[src/rtl/occ_pkg.sv]
// Shared types and elaboration helpers for the multi-doorway occupancy tracker.
package occ_pkg;

    typedef enum logic [1:0] {
        IDLE       = 2'd0,
        OUT_SEEN   = 2'd1,
        IN_SEEN    = 2'd2,
        WAIT_CLEAR = 2'd3
    } door_state_t;

    // Timer holds values 0..timeout-1, so it never needs more than clog2(timeout) bits.
    function automatic int timer_w(input int timeout);
        return (timeout <= 1) ? 1 : $clog2(timeout);
    endfunction

    function automatic bit params_legal(input int n_doors, input int cnt_w,
                                        input int max_occ, input int timeout);
        return (n_doors >= 1) && (timeout >= 1) && (cnt_w >= 1) && (cnt_w <= 30) &&
               (max_occ >= 0) && (max_occ < (1 << cnt_w));
    endfunction

endpackage

[src/rtl/occupancy_tracker_if.sv]
// Sensor inputs and occupancy/event outputs of the occupancy tracker.
interface occupancy_tracker_if #(
    parameter int N_DOORS = 4,
    parameter int CNT_W   = 8
);
    logic [N_DOORS-1:0] sens_out;
    logic [N_DOORS-1:0] sens_in;
    logic               clear_err;
    logic [CNT_W-1:0]   occupancy;
    logic               occupied;
    logic               full;
    logic               ovf_err;
    logic               unf_err;
    logic [N_DOORS-1:0] entry_evt;
    logic [N_DOORS-1:0] exit_evt;
    logic [N_DOORS-1:0] abort_evt;

    modport master (
        output sens_out, sens_in, clear_err,
        input  occupancy, occupied, full, ovf_err, unf_err,
        input  entry_evt, exit_evt, abort_evt
    );

    modport slave (
        input  sens_out, sens_in, clear_err,
        output occupancy, occupied, full, ovf_err, unf_err,
        output entry_evt, exit_evt, abort_evt
    );
endinterface

[src/rtl/occ_door_fsm.sv]
// One doorway: beam synchronisers, direction state machine, half-crossing timer
// and registered one-cycle entry/exit/abort pulses.
module occ_door_fsm
    import occ_pkg::*;
#(
    parameter int TIMEOUT = 1000
) (
    input  logic clk,
    input  logic reset,
    input  logic sens_out,
    input  logic sens_in,
    output logic entry_evt,
    output logic exit_evt,
    output logic abort_evt
);

    localparam int               TMR_W    = timer_w(TIMEOUT);
    localparam logic [TMR_W-1:0] TMR_LAST = TMR_W'(TIMEOUT - 1);

    logic              out_p0, out_p1, in_p0, in_p1;
    door_state_t       state, state_nxt;
    logic [TMR_W-1:0]  timer, timer_nxt;
    logic              entry_nxt, exit_nxt, abort_nxt;

    // Stage p0/p1: two-flop synchronisers on the raw beam levels
    always_ff @(posedge clk or posedge reset) begin
        if (reset) begin
            out_p0 <= 1'b0;
            out_p1 <= 1'b0;
            in_p0  <= 1'b0;
            in_p1  <= 1'b0;
        end else begin
            out_p0 <= sens_out;
            out_p1 <= out_p0;
            in_p0  <= sens_in;
            in_p1  <= in_p0;
        end
    end

    // Stage p2: state, timer and event pulses registered together
    always_ff @(posedge clk or posedge reset) begin
        if (reset) begin
            state     <= IDLE;
            timer     <= '0;
            entry_evt <= 1'b0;
            exit_evt  <= 1'b0;
            abort_evt <= 1'b0;
        end else begin
            state     <= state_nxt;
            timer     <= timer_nxt;
            entry_evt <= entry_nxt;
            exit_evt  <= exit_nxt;
            abort_evt <= abort_nxt;
        end
    end

    always_comb begin
        state_nxt = state;
        timer_nxt = timer;
        entry_nxt = 1'b0;
        exit_nxt  = 1'b0;
        abort_nxt = 1'b0;
        case (state)
            IDLE: begin
                timer_nxt = '0;
                if (out_p1 && !in_p1)      state_nxt = OUT_SEEN;
                else if (!out_p1 && in_p1) state_nxt = IN_SEEN;
                else if (out_p1 && in_p1)  state_nxt = WAIT_CLEAR;
            end
            // Completion is tested before the timer so it wins a same-cycle tie.
            OUT_SEEN: begin
                if (in_p1) begin
                    state_nxt = WAIT_CLEAR;
                    entry_nxt = 1'b1;
                end else if (!out_p1) begin
                    state_nxt = IDLE;
                end else if (timer == TMR_LAST) begin
                    state_nxt = WAIT_CLEAR;
                    abort_nxt = 1'b1;
                end else begin
                    timer_nxt = timer + 1'b1;
                end
            end
            IN_SEEN: begin
                if (out_p1) begin
                    state_nxt = WAIT_CLEAR;
                    exit_nxt  = 1'b1;
                end else if (!in_p1) begin
                    state_nxt = IDLE;
                end else if (timer == TMR_LAST) begin
                    state_nxt = WAIT_CLEAR;
                    abort_nxt = 1'b1;
                end else begin
                    timer_nxt = timer + 1'b1;
                end
            end
            WAIT_CLEAR: begin
                if (!out_p1 && !in_p1) state_nxt = IDLE;
            end
            default: state_nxt = IDLE;
        endcase
    end

endmodule

[src/rtl/occupancy_tracker.sv]
// Multi-doorway occupancy counter: per-door direction FSMs feeding a shared
// saturating head count with sticky overflow/underflow flags.
module occupancy_tracker
    import occ_pkg::*;
#(
    parameter int N_DOORS = 4,
    parameter int CNT_W   = 8,
    parameter int MAX_OCC = 200,
    parameter int TIMEOUT = 1000
) (
    input  logic                clk,
    input  logic                reset,
    occupancy_tracker_if.slave  bus
);

    localparam int                      SUM_W     = CNT_W + 2;
    localparam logic [CNT_W-1:0]        MAX_OCC_V = CNT_W'(MAX_OCC);
    localparam logic signed [SUM_W-1:0] MAX_SUM   = SUM_W'(MAX_OCC);

    if (!params_legal(N_DOORS, CNT_W, MAX_OCC, TIMEOUT)) begin : g_bad_params
        $error("occupancy_tracker: illegal N_DOORS/CNT_W/MAX_OCC/TIMEOUT combination");
    end

    typedef struct packed {
        logic [CNT_W-1:0] value;
        logic             ovf;
        logic             unf;
    } clip_t;

    function automatic logic signed [SUM_W-1:0] popcount(input logic [N_DOORS-1:0] v);
        logic signed [SUM_W-1:0] n;
        n = '0;
        for (int k = 0; k < N_DOORS; k++) n = n + $signed({{(SUM_W-1){1'b0}}, v[k]});
        return n;
    endfunction

    function automatic clip_t clip_occ(input logic signed [SUM_W-1:0] s);
        clip_t r;
        r.value = s[CNT_W-1:0];
        r.ovf   = 1'b0;
        r.unf   = 1'b0;
        if (s[SUM_W-1]) begin
            r.value = '0;
            r.unf   = 1'b1;
        end else if (s > MAX_SUM) begin
            r.value = MAX_OCC_V;
            r.ovf   = 1'b1;
        end
        return r;
    endfunction

    logic [N_DOORS-1:0]      entry_evt, exit_evt, abort_evt;
    logic signed [SUM_W-1:0] sum_p0;
    clip_t                   clip_p0;
    logic [CNT_W-1:0]        occ_p1;
    logic                    ovf_p1, unf_p1;

    for (genvar d = 0; d < N_DOORS; d++) begin : g_door
        occ_door_fsm #(.TIMEOUT(TIMEOUT)) u_fsm (
            .clk       (clk),
            .reset     (reset),
            .sens_out  (bus.sens_out[d]),
            .sens_in   (bus.sens_in[d]),
            .entry_evt (entry_evt[d]),
            .exit_evt  (exit_evt[d]),
            .abort_evt (abort_evt[d])
        );
    end

    // Stage p0: net all door events first, then clip once
    always_comb begin
        sum_p0  = $signed({2'b00, occ_p1}) + popcount(entry_evt) - popcount(exit_evt);
        clip_p0 = clip_occ(sum_p0);
    end

    // Stage p1: registered head count; a fresh error beats a same-cycle clear
    always_ff @(posedge clk or posedge reset) begin
        if (reset) begin
            occ_p1 <= '0;
            ovf_p1 <= 1'b0;
            unf_p1 <= 1'b0;
        end else begin
            occ_p1 <= clip_p0.value;
            ovf_p1 <= clip_p0.ovf | (ovf_p1 & ~bus.clear_err);
            unf_p1 <= clip_p0.unf | (unf_p1 & ~bus.clear_err);
        end
    end

    assign bus.occupancy = occ_p1;
    assign bus.occupied  = (occ_p1 != '0);
    assign bus.full      = (occ_p1 == MAX_OCC_V);
    assign bus.ovf_err   = ovf_p1;
    assign bus.unf_err   = unf_p1;
    assign bus.entry_evt = entry_evt;
    assign bus.exit_evt  = exit_evt;
    assign bus.abort_evt = abort_evt;

endmodule

[src/flat_wrapper.sv]
// flat-port wrapper written by rule: the top's interface ports become plain ports
module occupancy_tracker_flat import occ_pkg::*;
#(
    parameter int N_DOORS = 4,
    parameter int CNT_W   = 8,
    parameter int MAX_OCC = 200,
    parameter int TIMEOUT = 1000
)
  (clk, reset, bus_sens_out, bus_sens_in, bus_clear_err, bus_occupancy, bus_occupied, bus_full, bus_ovf_err, bus_unf_err, bus_entry_evt, bus_exit_evt, bus_abort_evt);
  occupancy_tracker_if #(.N_DOORS(N_DOORS), .CNT_W(CNT_W)) bus_i ();
  input  logic clk;
  input  logic reset;
  input wire logic [$bits(bus_i.sens_out)-1:0] bus_sens_out;
  input wire logic [$bits(bus_i.sens_in)-1:0] bus_sens_in;
  input wire logic [$bits(bus_i.clear_err)-1:0] bus_clear_err;
  output wire logic [$bits(bus_i.occupancy)-1:0] bus_occupancy;
  output wire logic [$bits(bus_i.occupied)-1:0] bus_occupied;
  output wire logic [$bits(bus_i.full)-1:0] bus_full;
  output wire logic [$bits(bus_i.ovf_err)-1:0] bus_ovf_err;
  output wire logic [$bits(bus_i.unf_err)-1:0] bus_unf_err;
  output wire logic [$bits(bus_i.entry_evt)-1:0] bus_entry_evt;
  output wire logic [$bits(bus_i.exit_evt)-1:0] bus_exit_evt;
  output wire logic [$bits(bus_i.abort_evt)-1:0] bus_abort_evt;
  assign bus_i.sens_out = bus_sens_out;
  assign bus_i.sens_in = bus_sens_in;
  assign bus_i.clear_err = bus_clear_err;
  assign bus_occupancy = bus_i.occupancy;
  assign bus_occupied = bus_i.occupied;
  assign bus_full = bus_i.full;
  assign bus_ovf_err = bus_i.ovf_err;
  assign bus_unf_err = bus_i.unf_err;
  assign bus_entry_evt = bus_i.entry_evt;
  assign bus_exit_evt = bus_i.exit_evt;
  assign bus_abort_evt = bus_i.abort_evt;
  occupancy_tracker #(.N_DOORS(N_DOORS), .CNT_W(CNT_W), .MAX_OCC(MAX_OCC), .TIMEOUT(TIMEOUT)) u_core (.clk(clk), .reset(reset), .bus(bus_i));
endmodule
[config.mk]
export PLATFORM = ihp-sg13g2
export DESIGN_NAME = occupancy_tracker_flat
export DESIGN_NICKNAME = d
export VERILOG_FILES = /design/src/rtl/occ_pkg.sv /design/src/rtl/occupancy_tracker_if.sv /design/src/rtl/occ_door_fsm.sv /design/src/rtl/occupancy_tracker.sv /design/src/flat_wrapper.sv
export SDC_FILE = /design/constraint.sdc
export NUM_CORES = 1
export LEC_CHECK = 0
export BUFFER_PORTS_ARGS = -buffer_cell sg13g2_buf_2
export CAP_MARGIN = 20
export CORE_ASPECT_RATIO = 0.75
export CORE_UTILIZATION = 45
export DETAILED_ROUTE_END_ITERATION = 6
export SLEW_MARGIN = 20
export SYNTH_ARGS = -nofsm -noshare
export SYNTH_HDL_FRONTEND = slang
export SYNTH_SLANG_ARGS = --single-unit
[constraint.sdc]
create_clock -name clk -period 2.76 [get_ports clk]
set_input_delay 0.276 -clock clk [delete_from_list [all_inputs] [get_ports clk]]
set_output_delay 0.276 -clock clk [all_outputs]
set_load 0.05 [all_outputs]
==> results_dict.tcl, run 1 <==
set metrics [dict create \
    outcome "finished with violations" \
    violations "max-fanout violations" \
    layout_commonest_cell "dfrbpq_1" \
    metal4_length_um 263 \
    drive_gt1_frac 0.116 \
    rr_endpoint "u_core.bus.ovf_err" \
    rsz0062_at_grt "false" \
    synth_area_leaders "dfrbpq_1, o21ai_1, nor2_1" \
    use_metal3 0.100 \
    grt_max_degree 17 \
    p_leak_uw 0.621 \
    cp-start-kind "register" \
    cpPeakStageDelay_ns 0.47 \
    routed-wl-metal3_mm 6.19 \
    layout_common_cells "dfrbpq_1, nor2_1, o21ai_1" \
    synth_sequential_area_ratio 0.487 \
    synth_top_area_frac 0.487 \
    grtUsageTotal 0.0658 \
    yosysWarningCount 1 \
    antenna-diode-count 0 \
    metal4_usage 0 \
    regArea_um2 4210 \
    muxShareOfSynthArea 0.0195 \
    wl_metal2_mm 7.80 \
    num-nets-final 599 \
    p_int_uw 3200 \
    critPathTopFamily "XOR/XNOR gates" \
    yosysTopAreaCell "dfrbpq_1" \
    synthFlopType "dfrbpq_1" \
    syn_nets 558 \
    final.setup.tns_ns 0 \
    num_io_pins 35 \
    fin_cells 596 \
    cts_buffers 17 \
    grt_pass1_vias 3858 \
    cts_tree "done" \
    clk_path_buf_depth 2 \
    final.period_utilization 0.871 \
    rows 31 \
    swShare 0.271 \
    synth_area_um2 8660 \
    vias_per_cell 6.51 \
    post_cts_resized 0 \
    synth_cell_types 38 \
    synth_compound_area_frac 0.136 \
    seqPwrFrac 0.455 \
    drt_wl_total_mm 14.3 \
    path_clk_slew_ns 0.03 \
    nFillCells 1075 \
    worstPathRequired_ns 2.93 \
    path_class "reg -> reg" \
    multi_input_area_um2 4010 \
    initial_core_util 0.462 \
    gp_congestion 0.465 \
    endpoint_kind "register" \
    dp_cells 569 \
    arrival_ns 2.57 \
    crit_slowest_cell "a221oi_1" \
    area_delta_synth_final_pct 11.6 \
    antenna_left 0 \
    worst-r2r-cell-count 10 \
    finalSetupViolCount 0 \
    hp-class "in -> reg" \
    syn_inst 547 \
    core_area_um2 18700 \
    clock_skew_ns 0.00379 \
    use_metal2 0.172 \
    root_buffer "buf_8" \
    rrSetupSlack_ns 0.35 \
    fp.dieH_um 155 \
    fanout_violations 1 \
    min_path_cells 1 \
    antenna_found_initial 0 \
    firstDrtPassIters 4 \
    whs_endpoint "u_core.g_door[3].u_fsm.out_p0" \
    taps 0 \
    syn-mean-instance-area_um2 15.8 \
    drc_errors 0 \
    power_frac_comb 0.253 \
    clockPowerShare 0.292 \
    crit_chain "nand2_2 > xor2_1 > xor2_1 > xnor2_1 > nor3_2 > nor4_2 > nand2_2 > a221oi_1 > nand2_2 > o21ai_1" \
    top_usage_layer "Metal2" \
    finalHoldViolCount 0 \
    cp_common_cell "nand2_2" \
    yosys_register_bits 86 \
    relSlewSlack 0.785 \
    portBuffers 34 \
    ctsHoldBuffers 0 \
    crit_buf_inv 0 \
    dieArea_um2 30300 \
    r2r-start "u_core.g_door[0].u_fsm.entry_evt" \
    power_density_nw_per_um2 454 \
    cts_max_level 4 \
    dp_hpwl_mm 10.6 \
    wire_per_inst_um 23.9 \
    clock_latency_ns 0.29 \
    cp_max_fo 7 \
    vdd_ir_drop_max_mv 3.42 \
    min_from "bus_sens_out[3]" \
    max_freq_mhz 416 \
    clkSinkCount 86 \
    overflow 0 \
    drv_cap 0 \
    fp.dieW_um 195 \
    grt_pass1_wl_mm 23.5 \
    period_needed_ns 2.41 \
    post-cts-setup-buffers 0 \
    vias 3878 \
    synth-simple-area-share 0.237 \
    first_iter_violations 269 \
    synth_xor_xnor_area_share 0.0704 \
    synth_comb_area_leader "simple AND/OR/NAND/NOR gates" \
    switchingPower_uw 1190 \
    max_slew.worst_pin.slew_ns 0.540 \
    slew_violations 0 \
]
==> per-layer routing <==
layer   part of all wire  vias up
Metal3              0.43       77
Metal4             0.018        2
Metal5           0.00028        -
Metal2              0.55     1768
Metal1                 -     2031
==> cells by family after synthesis <==
family | Yosys count
AO/OA/AOI/OAI | 117
AND/OR/NAND/NOR | 230
multiplexers | 9
buffers and inverters | 63
XOR/XNOR | 42
flip-flops | 86
==> synth_stat cells (2+ instances only) <==
cell type and number:
o21ai_1 58, buf_2 4, nor2b_1 15, a221oi_1 11, nand3b_1 4, buf_4 2
xnor2_1 27, nor2_1 71, xor2_1 15, inv_1 24, dfrbpq_1 86, a21o_1 8
or2_1 2, nand2_2 4, and4_2 2, and3_1 6, nand3_1 23, mux2_1 6
buf_1 33, mux2_2 3, and2_1 21, a22oi_1 8, a21oi_1 30, nand2b_1 7
nand4_1 6, nor3_1 9, nand2_1 33, or3_1 3, nor4_1 16, nor3_2 2
==> sequential cells by signal, summed over array words and instances, names as in the netlist <==
signal                         cells
u_core.g_door.u_fsm.entry_evt      4
u_core.bus.ovf_err                 1
u_core.g_door.u_fsm.abort_evt      4
u_core.g_door.u_fsm.timer         40
u_core.g_door.u_fsm.out_p0         4
u_core.g_door.u_fsm.out_p1         4
u_core.g_door.u_fsm.exit_evt       4
u_core.bus.occupancy               8
u_core.g_door.u_fsm.in_p1          4
u_core.g_door.u_fsm.state          8
u_core.bus.unf_err                 1
u_core.g_door.u_fsm.in_p0          4
==> stage by stage <==
step / area, um2 / power (uW) / hold slack (ns) / utilization / worst slack (ns)
after global placement: 8860 / 3090 / 0.185 / 0.473 / 0.473
after floorplan: 8660 / 2880 / 0.184 / - / 0.708
final: 9660 / 4390 / 0.0671 / 0.516 / 0.355
after detailed placement: 8860 / 3110 / 0.184 / 0.473 / 0.358
after global routing: 9660 / 4590 / 0.0305 / 0.516 / 0.103
after CTS: 9660 / 4410 / 0.0466 / 0.516 / 0.372
==> area by class of cell <==
| cell class | count | area share |
|---|---|---|
| sequential | 86 | 0.436 |
| multi-input combinational | 398 | 0.415 |
| clock buffer | 17 | 0.0775 |
| timing repair buffer | 61 | 0.0524 |
| inverter | 24 | 0.0135 |
| clock inverter | 10 | 0.00563 |
==> worst max-delay path by stage <==
| stage | start | endpoint | slack, ns | cells past startpoint |
|---|---|---|---|---|
| after floorplan | u_core.bus.occupancy[1] | u_core.bus.occupancy[3] | 0.71 | 10 |
| after global placement | u_core.g_door[0].u_fsm.entry_evt | u_core.bus.occupancy[5] | 0.47 | 9 |
| after detailed placement | u_core.bus.occupancy[0] | u_core.bus.ovf_err | 0.36 | 10 |
| after CTS | u_core.bus.occupancy[0] | u_core.bus.ovf_err | 0.37 | 10 |
| after global routing | u_core.g_door[0].u_fsm.entry_evt | u_core.bus.occupancy[5] | 0.10 | 9 |
| final | u_core.g_door[0].u_fsm.entry_evt | u_core.bus.ovf_err | 0.35 | 10 |
==> power groups by stage <==
stage	clock (uW)	sequential [uW]	combinational [uW]
floorplan	0	2080	800
finish	1280	2000	1110
CTS	1300	2000	1100
global route	1350	2020	1220
global placement	0	2010	1080
detailed placement	0	2010	1100
(Power assumes the default switching activity.)
==> run 2, diff against run 1 <==
--- a/config.mk
+++ b/config.mk
@@ -7,9 +7,12 @@
 export LEC_CHECK = 0
 export BUFFER_PORTS_ARGS = -buffer_cell sg13g2_buf_2
 export CAP_MARGIN = 20
+export CELL_PAD_IN_SITES_DETAIL_PLACEMENT = 0
+export CELL_PAD_IN_SITES_GLOBAL_PLACEMENT = 2
 export CORE_ASPECT_RATIO = 0.75
-export CORE_UTILIZATION = 45
+export CORE_UTILIZATION = 44
 export DETAILED_ROUTE_END_ITERATION = 6
+export PLACE_DENSITY = 0.94
 export SLEW_MARGIN = 20
 export SYNTH_ARGS = -nofsm -noshare
 export SYNTH_HDL_FRONTEND = slang
==> run 2 against run 1 <==
The run still ends with max-fanout violations unresolved; sequential share of layout area hardly changed; critical path depth stayed put; first-iteration DRC count is 23% lower; utilization fell by 0.47 points; clock skew is 0.0011 ns higher; worst setup slack gained 0.042 ns; non-clock buffer count is the same; final cell count did not move; clock-buffer cell count stayed put; die area grew 1.8%; flip-flop and latch count did not move; via count decreased by 1.3%; critical path type unchanged; critical endpoint is now u_core.bus.occupancy[3]; largest power group unchanged; highest routed layer unchanged.
==> results_dict.tcl, run 2 (synthesis results as in run 1) <==
set metrics [dict create \
    switchingPower_uw 1180 \
    ctsHoldBuffers 0 \
    largest-register "u_core.g_door.u_fsm.timer" \
    firstDrtPassIters 4 \
    clock_skew_ns 0.00487 \
    seqPwrFrac 0.457 \
    largest_register_ffs 40 \
    antenna_found_initial 0 \
    num_io_pins 35 \
    hp-class "in -> reg" \
    worstPathRequired_ns 2.93 \
    dp_cells 569 \
    cts_tree "done" \
    grt_pass1_wl_mm 23.1 \
    first_iter_violations 206 \
    grt_max_degree 17 \
    num-nets-final 599 \
    drv_cap 0 \
    wire_per_inst_um 23.3 \
    grtUsageTotal 0.0639 \
    p_int_uw 3200 \
    clock_latency_ns 0.29 \
    fp.dieH_um 156 \
    swShare 0.268 \
    max_freq_mhz 423 \
    gp_congestion 0.475 \
    power_density_nw_per_um2 453 \
    antenna-diode-count 0 \
    period_needed_ns 2.36 \
    clk_path_buf_depth 2 \
    path_class "reg -> reg" \
    layout_common_cells "dfrbpq_1, nor2_1, o21ai_1" \
    path_clk_slew_ns 0.03 \
    drc_errors 0 \
    violations "max-fanout violations" \
    post-cts-setup-buffers 0 \
    rsz0062_at_grt "false" \
    max_slew.worst_pin.slew_ns 0.514 \
    p_leak_uw 0.630 \
    root_buffer "buf_8" \
    taps 0 \
    area_delta_synth_final_pct 11.6 \
    cp-start-kind "register" \
    endpoint_kind "register" \
    dieArea_um2 30800 \
    finalHoldViolCount 0 \
    fin_cells 596 \
    layout_commonest_cell "dfrbpq_1" \
    cts_max_level 4 \
    slew_violations 0 \
    relSlewSlack 0.795 \
    cts_buffers 17 \
    rows 31 \
    fanout_violations 1 \
    drive_gt1_frac 0.114 \
    arrival_ns 2.53 \
    outcome "finished with violations" \
    initial_core_util 0.458 \
    vias 3826 \
    vias_per_cell 6.42 \
    fp.dieW_um 197 \
    finish.utilization 0.511 \
    antenna_left 0 \
    final.period_utilization 0.856 \
    clockPowerShare 0.289 \
    cp_max_fo 7 \
    portBuffers 34 \
    finalSetupViolCount 0 \
    drt_wl_total_mm 13.9 \
    overflow 0 \
    post_cts_resized 0 \
    power_frac_comb 0.254 \
    dp_hpwl_mm 10.7 \
    core_area_um2 18900 \
    final.setup.tns_ns 0 \
    vdd_ir_drop_max_mv 9.30 \
    clkSinkCount 86 \
    grt_pass1_vias 3943 \
]
[run 2: changes by cell type in the layout (fill, tap and decap cells not counted)]
cell / delta
buf_1: +1
buf_2: -1
[run 2: worst max-delay path, stage by stage (launching register included)]
cell and delay, ns:
dfrbpq_1 0.23, nand2_2 0.07, xor2_1 0.13, xor2_1 0.25
xnor2_1 0.35, mux2_2 0.27, and4_2 0.11, a21o_2 0.15
a221oi_1 0.44, nand2_2 0.13, o21ai_1 0.09
[run 2: area by class of cell]
class	instances	area, um2
timing repair buffer	61	504
clock buffer	17	749
inverter	24	131
clock inverter	10	54.4
multi-input combinational	398	4010
sequential	86	4210
fill	1075	9240
[run 2: path summary, 6_finish.rpt]
path | from | endpoint | slack, ns | depth (start not counted)
setup / recovery | u_core.g_door[0].u_fsm.entry_evt | u_core.bus.occupancy[3] | 0.40 | 10
hold / removal | bus_sens_out[2] | u_core.g_door[2].u_fsm.out_p0 | 0.07 | 1
setup reg to reg | u_core.g_door[0].u_fsm.entry_evt | u_core.bus.occupancy[3] | 0.40 | 10
hold reg to reg | u_core.g_door[1].u_fsm.in_p0 | u_core.g_door[1].u_fsm.in_p1 | 0.19 | 0
max in group asynchronous | reset | u_core.g_door[0].u_fsm.timer[3] | 1.80 | 5
min in group asynchronous | reset | u_core.g_door[2].u_fsm.timer[7] | 0.32 | 2
[run 2: layer usage]
metal	global-route usage	vias to the layer above	wire length, um
Metal3	0.103	48	6280
Metal1	-	2026	-
Metal5	0	-	7
Metal4	0	2	248
Metal2	0.159	1750	7360
[run 2: power groups by stage]
stage / clock (uW) / combinational, uW / sequential (uW)
after global routing: 1340 / 1220 / 2020
after CTS: 1290 / 1110 / 2000
final: 1270 / 1110 / 2000
after detailed placement: 0 / 1110 / 2010
after floorplan: 0 / 800 / 2080
after global placement: 0 / 1090 / 2010
[run 2: per-stage QoR]
step	hold slack, ns	setup slack [ns]	power [uW]	area (um2)
2_1_floorplan	0.184	0.708	2880	8660
3_3_place_gp	0.184	0.472	3100	8860
3_5_place_dp	0.184	0.393	3120	8860
4_1_cts	0.0504	0.405	4400	9660
5_1_grt	0.0383	0.160	4590	9660
6_report	0.0694	0.396	4380	9660
==> run 3, diff against run 2 <==
--- a/config.mk
+++ b/config.mk
@@ -5,14 +5,15 @@
 export SDC_FILE = /design/constraint.sdc
 export NUM_CORES = 1
 export LEC_CHECK = 0
+export ABC_AREA = 1
 export BUFFER_PORTS_ARGS = -buffer_cell sg13g2_buf_2
 export CAP_MARGIN = 20
 export CELL_PAD_IN_SITES_DETAIL_PLACEMENT = 0
 export CELL_PAD_IN_SITES_GLOBAL_PLACEMENT = 2
 export CORE_ASPECT_RATIO = 0.75
-export CORE_UTILIZATION = 44
+export CORE_UTILIZATION = 42
 export DETAILED_ROUTE_END_ITERATION = 6
-export PLACE_DENSITY = 0.94
+export PLACE_DENSITY = 0.93
 export SLEW_MARGIN = 20
 export SYNTH_ARGS = -nofsm -noshare
 export SYNTH_HDL_FRONTEND = slang
==> run 3 against run 2 <==
The run still ends with max-fanout violations unresolved; sequential share of layout area increased by 2.2 points; combinational power rose by 65%; flip-flop and latch count is the same; critical path depth increased by 10; design area shrank 4.8%; synthesized cell count up 2.7%; worst hold slack worse by 0.0015 ns; critical path type unchanged; critical endpoint is now u_core.bus.ovf_err; largest cell class unchanged; largest power group unchanged.
==> results_dict.tcl, run 3 <==
set metrics [dict create \
    outcome "finished with violations" \
    violations "max-fanout violations" \
    period_needed_ns 2.08 \
    cts_buffers 17 \
    clock_skew_ns 0.00543 \
    root_buffer "buf_8" \
    p_leak_uw 0.645 \
    path_class "reg -> reg" \
    cts_tree "done" \
    fp.dieH_um 155 \
    ctsHoldBuffers 0 \
    crit_slowest_cell "dfrbpq_1" \
    clkSinkCount 86 \
    dp_hpwl_mm 9.79 \
    worst_slack_ns 0.677 \
    preCtsSetupSlack_ns 0.663 \
    drv_cap 0 \
    cts_max_level 4 \
    grt_pass1_wl_mm 21.5 \
    synth_compound_area_frac 0.0890 \
    cp-start-kind "register" \
    gp_congestion 0.479 \
    wl_metal2_mm 6.74 \
    synthFlopType "dfrbpq_1" \
    rsz0062_at_grt "false" \
    yosys_register_bits 86 \
    synth_area_leaders "dfrbpq_1, nor2_1, nand2_1" \
    muxShareOfSynthArea 0 \
    arrival_ns 2.27 \
    largest-register "u_core.g_door.u_fsm.timer" \
    drive_gt1_frac 0.114 \
    routed-wl-metal3_mm 5.80 \
    wire_per_inst_um 20.2 \
    synth-simple-area-share 0.292 \
    cpPeakStageDelay_ns 0.20 \
    worstPathRequired_ns 2.94 \
    syn-mean-instance-area_um2 14.4 \
    antenna_found_initial 0 \
    final.period_utilization 0.755 \
    hp-class "in -> reg" \
    initial_core_util 0.432 \
    drt_wl_total_mm 12.6 \
    synth.most_common_cell "nor2_1" \
    max_slew.worst_pin.slew_ns 0.332 \
    syn_nets 573 \
    area_delta_synth_final_pct 13.7 \
    first_iter_violations 161 \
    yosysWarningCount 1 \
    post_cts_resized 0 \
    fanout_violations 1 \
    synth_area_um2 8090 \
    rows 31 \
    crit_chain "inv_1 > nand2_1 > nand3_1 > nand3_1 > nor2b_1 > xor2_1 > nand2b_1 > nor2_2 > nand2_2 > nand2_2 > nand3_1 > nand2_2 > nand3_1 > nand2_2 > nand2_1 > nand2_2 > nand3_1 > nand2_2 > nand2_2 > nand2_1" \
    clock_latency_ns 0.30 \
    drc_errors 0 \
    relSlewSlack 0.868 \
    endpoint_kind "register" \
    slew_violations 0 \
    synth_xor_xnor_area_share 0.0269 \
    portBuffers 34 \
    antenna_left 0 \
    nFillCells 1090 \
    layout_common_cells "inv_1, nor2_1, dfrbpq_1" \
    vias_per_cell 5.85 \
    fp.dieW_um 195 \
    layout_commonest_cell "inv_1" \
    firstDrtPassIters 4 \
    synth_sequential_area_ratio 0.521 \
    finalSetupViolCount 0 \
    max_freq_mhz 480 \
    final.setup.tns_ns 0 \
    num_io_pins 35 \
    grt_pass1_vias 3800 \
    overflow 0 \
    finalHoldViolCount 0 \
    cp_common_cell "nand2_2" \
    dieArea_um2 30300 \
    yosysTopAreaCell "dfrbpq_1" \
    synth_cell_types 26 \
    grt_max_degree 17 \
    cp_max_fo 6 \
    synth_comb_area_leader "simple AND/OR/NAND/NOR gates" \
    antenna-diode-count 0 \
    syn_inst 562 \
    clk_path_buf_depth 2 \
    vdd_ir_drop_max_mv 7.20 \
    power_density_nw_per_um2 582 \
    num-nets-final 626 \
    vias 3642 \
    yosys-top-cells-count "nor2_1, inv_1, dfrbpq_1" \
    path_clk_slew_ns 0.03 \
    post-cts-setup-buffers 0 \
    core_area_um2 18700 \
    metal4_length_um 53 \
    grtUsageTotal 0.0597 \
    synth_top_area_frac 0.521 \
    largest_register_ffs 40 \
    taps 0 \
]
## run 3: changes by cell type after synthesis, sizes merged, moves of 16 or more
cell	delta
nor3	+18
inv	+63
buf	-25
nand2	+52
xnor2	-16
nor2	+18
and2	-21
o21ai	-33
## run 3: path summary, 6_finish.rpt
| kind | startpoint | endpoint | slack [ns] | cells after the start |
|---|---|---|---|---|
| max | u_core.g_door[0].u_fsm.exit_evt | u_core.bus.ovf_err | 0.68 | 20 |
| max reg2reg | u_core.g_door[0].u_fsm.exit_evt | u_core.bus.ovf_err | 0.68 | 20 |
| min | bus_sens_out[3] | u_core.g_door[3].u_fsm.out_p0 | 0.07 | 1 |
| min reg2reg | u_core.g_door[1].u_fsm.out_p0 | u_core.g_door[1].u_fsm.out_p1 | 0.19 | 0 |
| max in group asynchronous | reset | u_core.g_door[3].u_fsm.timer[9] | 1.68 | 5 |
| min in group asynchronous | reset | u_core.g_door[0].u_fsm.abort_evt | 0.32 | 2 |
## run 3: worst max-delay path, delay by kind of cell, from the launching register on
family                    cells  cell delay [ns]
and+or+nand+nor              18             1.58
buffers and inverters         1             0.04
DFF                           1             0.20
xor gates and xnor gates      1             0.15
## run 3: power by group
| part | internal, uW | switching (uW) |
|---|---|---|
| logic | 654 | 1180 |
| clock network | 878 | 400 |
| registers | 2100 | 148 |
| total | 3630 | 1720 |
## run 3: cell type report
| class | instances | area [um2] | share of cell area |
|---|---|---|---|
| clock buffer | 17 | 749 | 0.0815 |
| timing repair buffer | 48 | 410 | 0.0446 |
| inverter | 87 | 474 | 0.0515 |
| clock inverter | 10 | 54.4 | 0.00592 |
| multi-input combinational | 375 | 3300 | 0.359 |
| sequential | 86 | 4210 | 0.458 |
## run 3: kinds of logic (layout without fill, tap and decap cells)
logic type             Yosys count  in the layout
flip-flops                      86             86
buffers and inverters          101            162
AO/OA/AOI/OAI                   75             75
AND/OR/NAND/NOR                285            285
XOR/XNOR                        15             15
## run 3: through the flow
step	total power [uW]	hold WS, ns	cells	area [um2]	utilization
after floorplan	3700	0.184	562	8090	-
after global placement	4080	0.185	596	8400	0.448
after detailed placement	4100	0.184	596	8400	0.448
after CTS	5400	0.0511	623	9200	0.491
after global routing	5700	0.0359	623	9200	0.491
final	5360	0.0679	623	9200	0.491
## run 3: per-layer routing
layer,GRT usage,part of all wire,vias to the layer above
Metal4,0,0.0042,0
Metal1,-,-,1978
Metal5,0,0,-
Metal2,0.145,0.54,1644
Metal3,0.0990,0.46,20
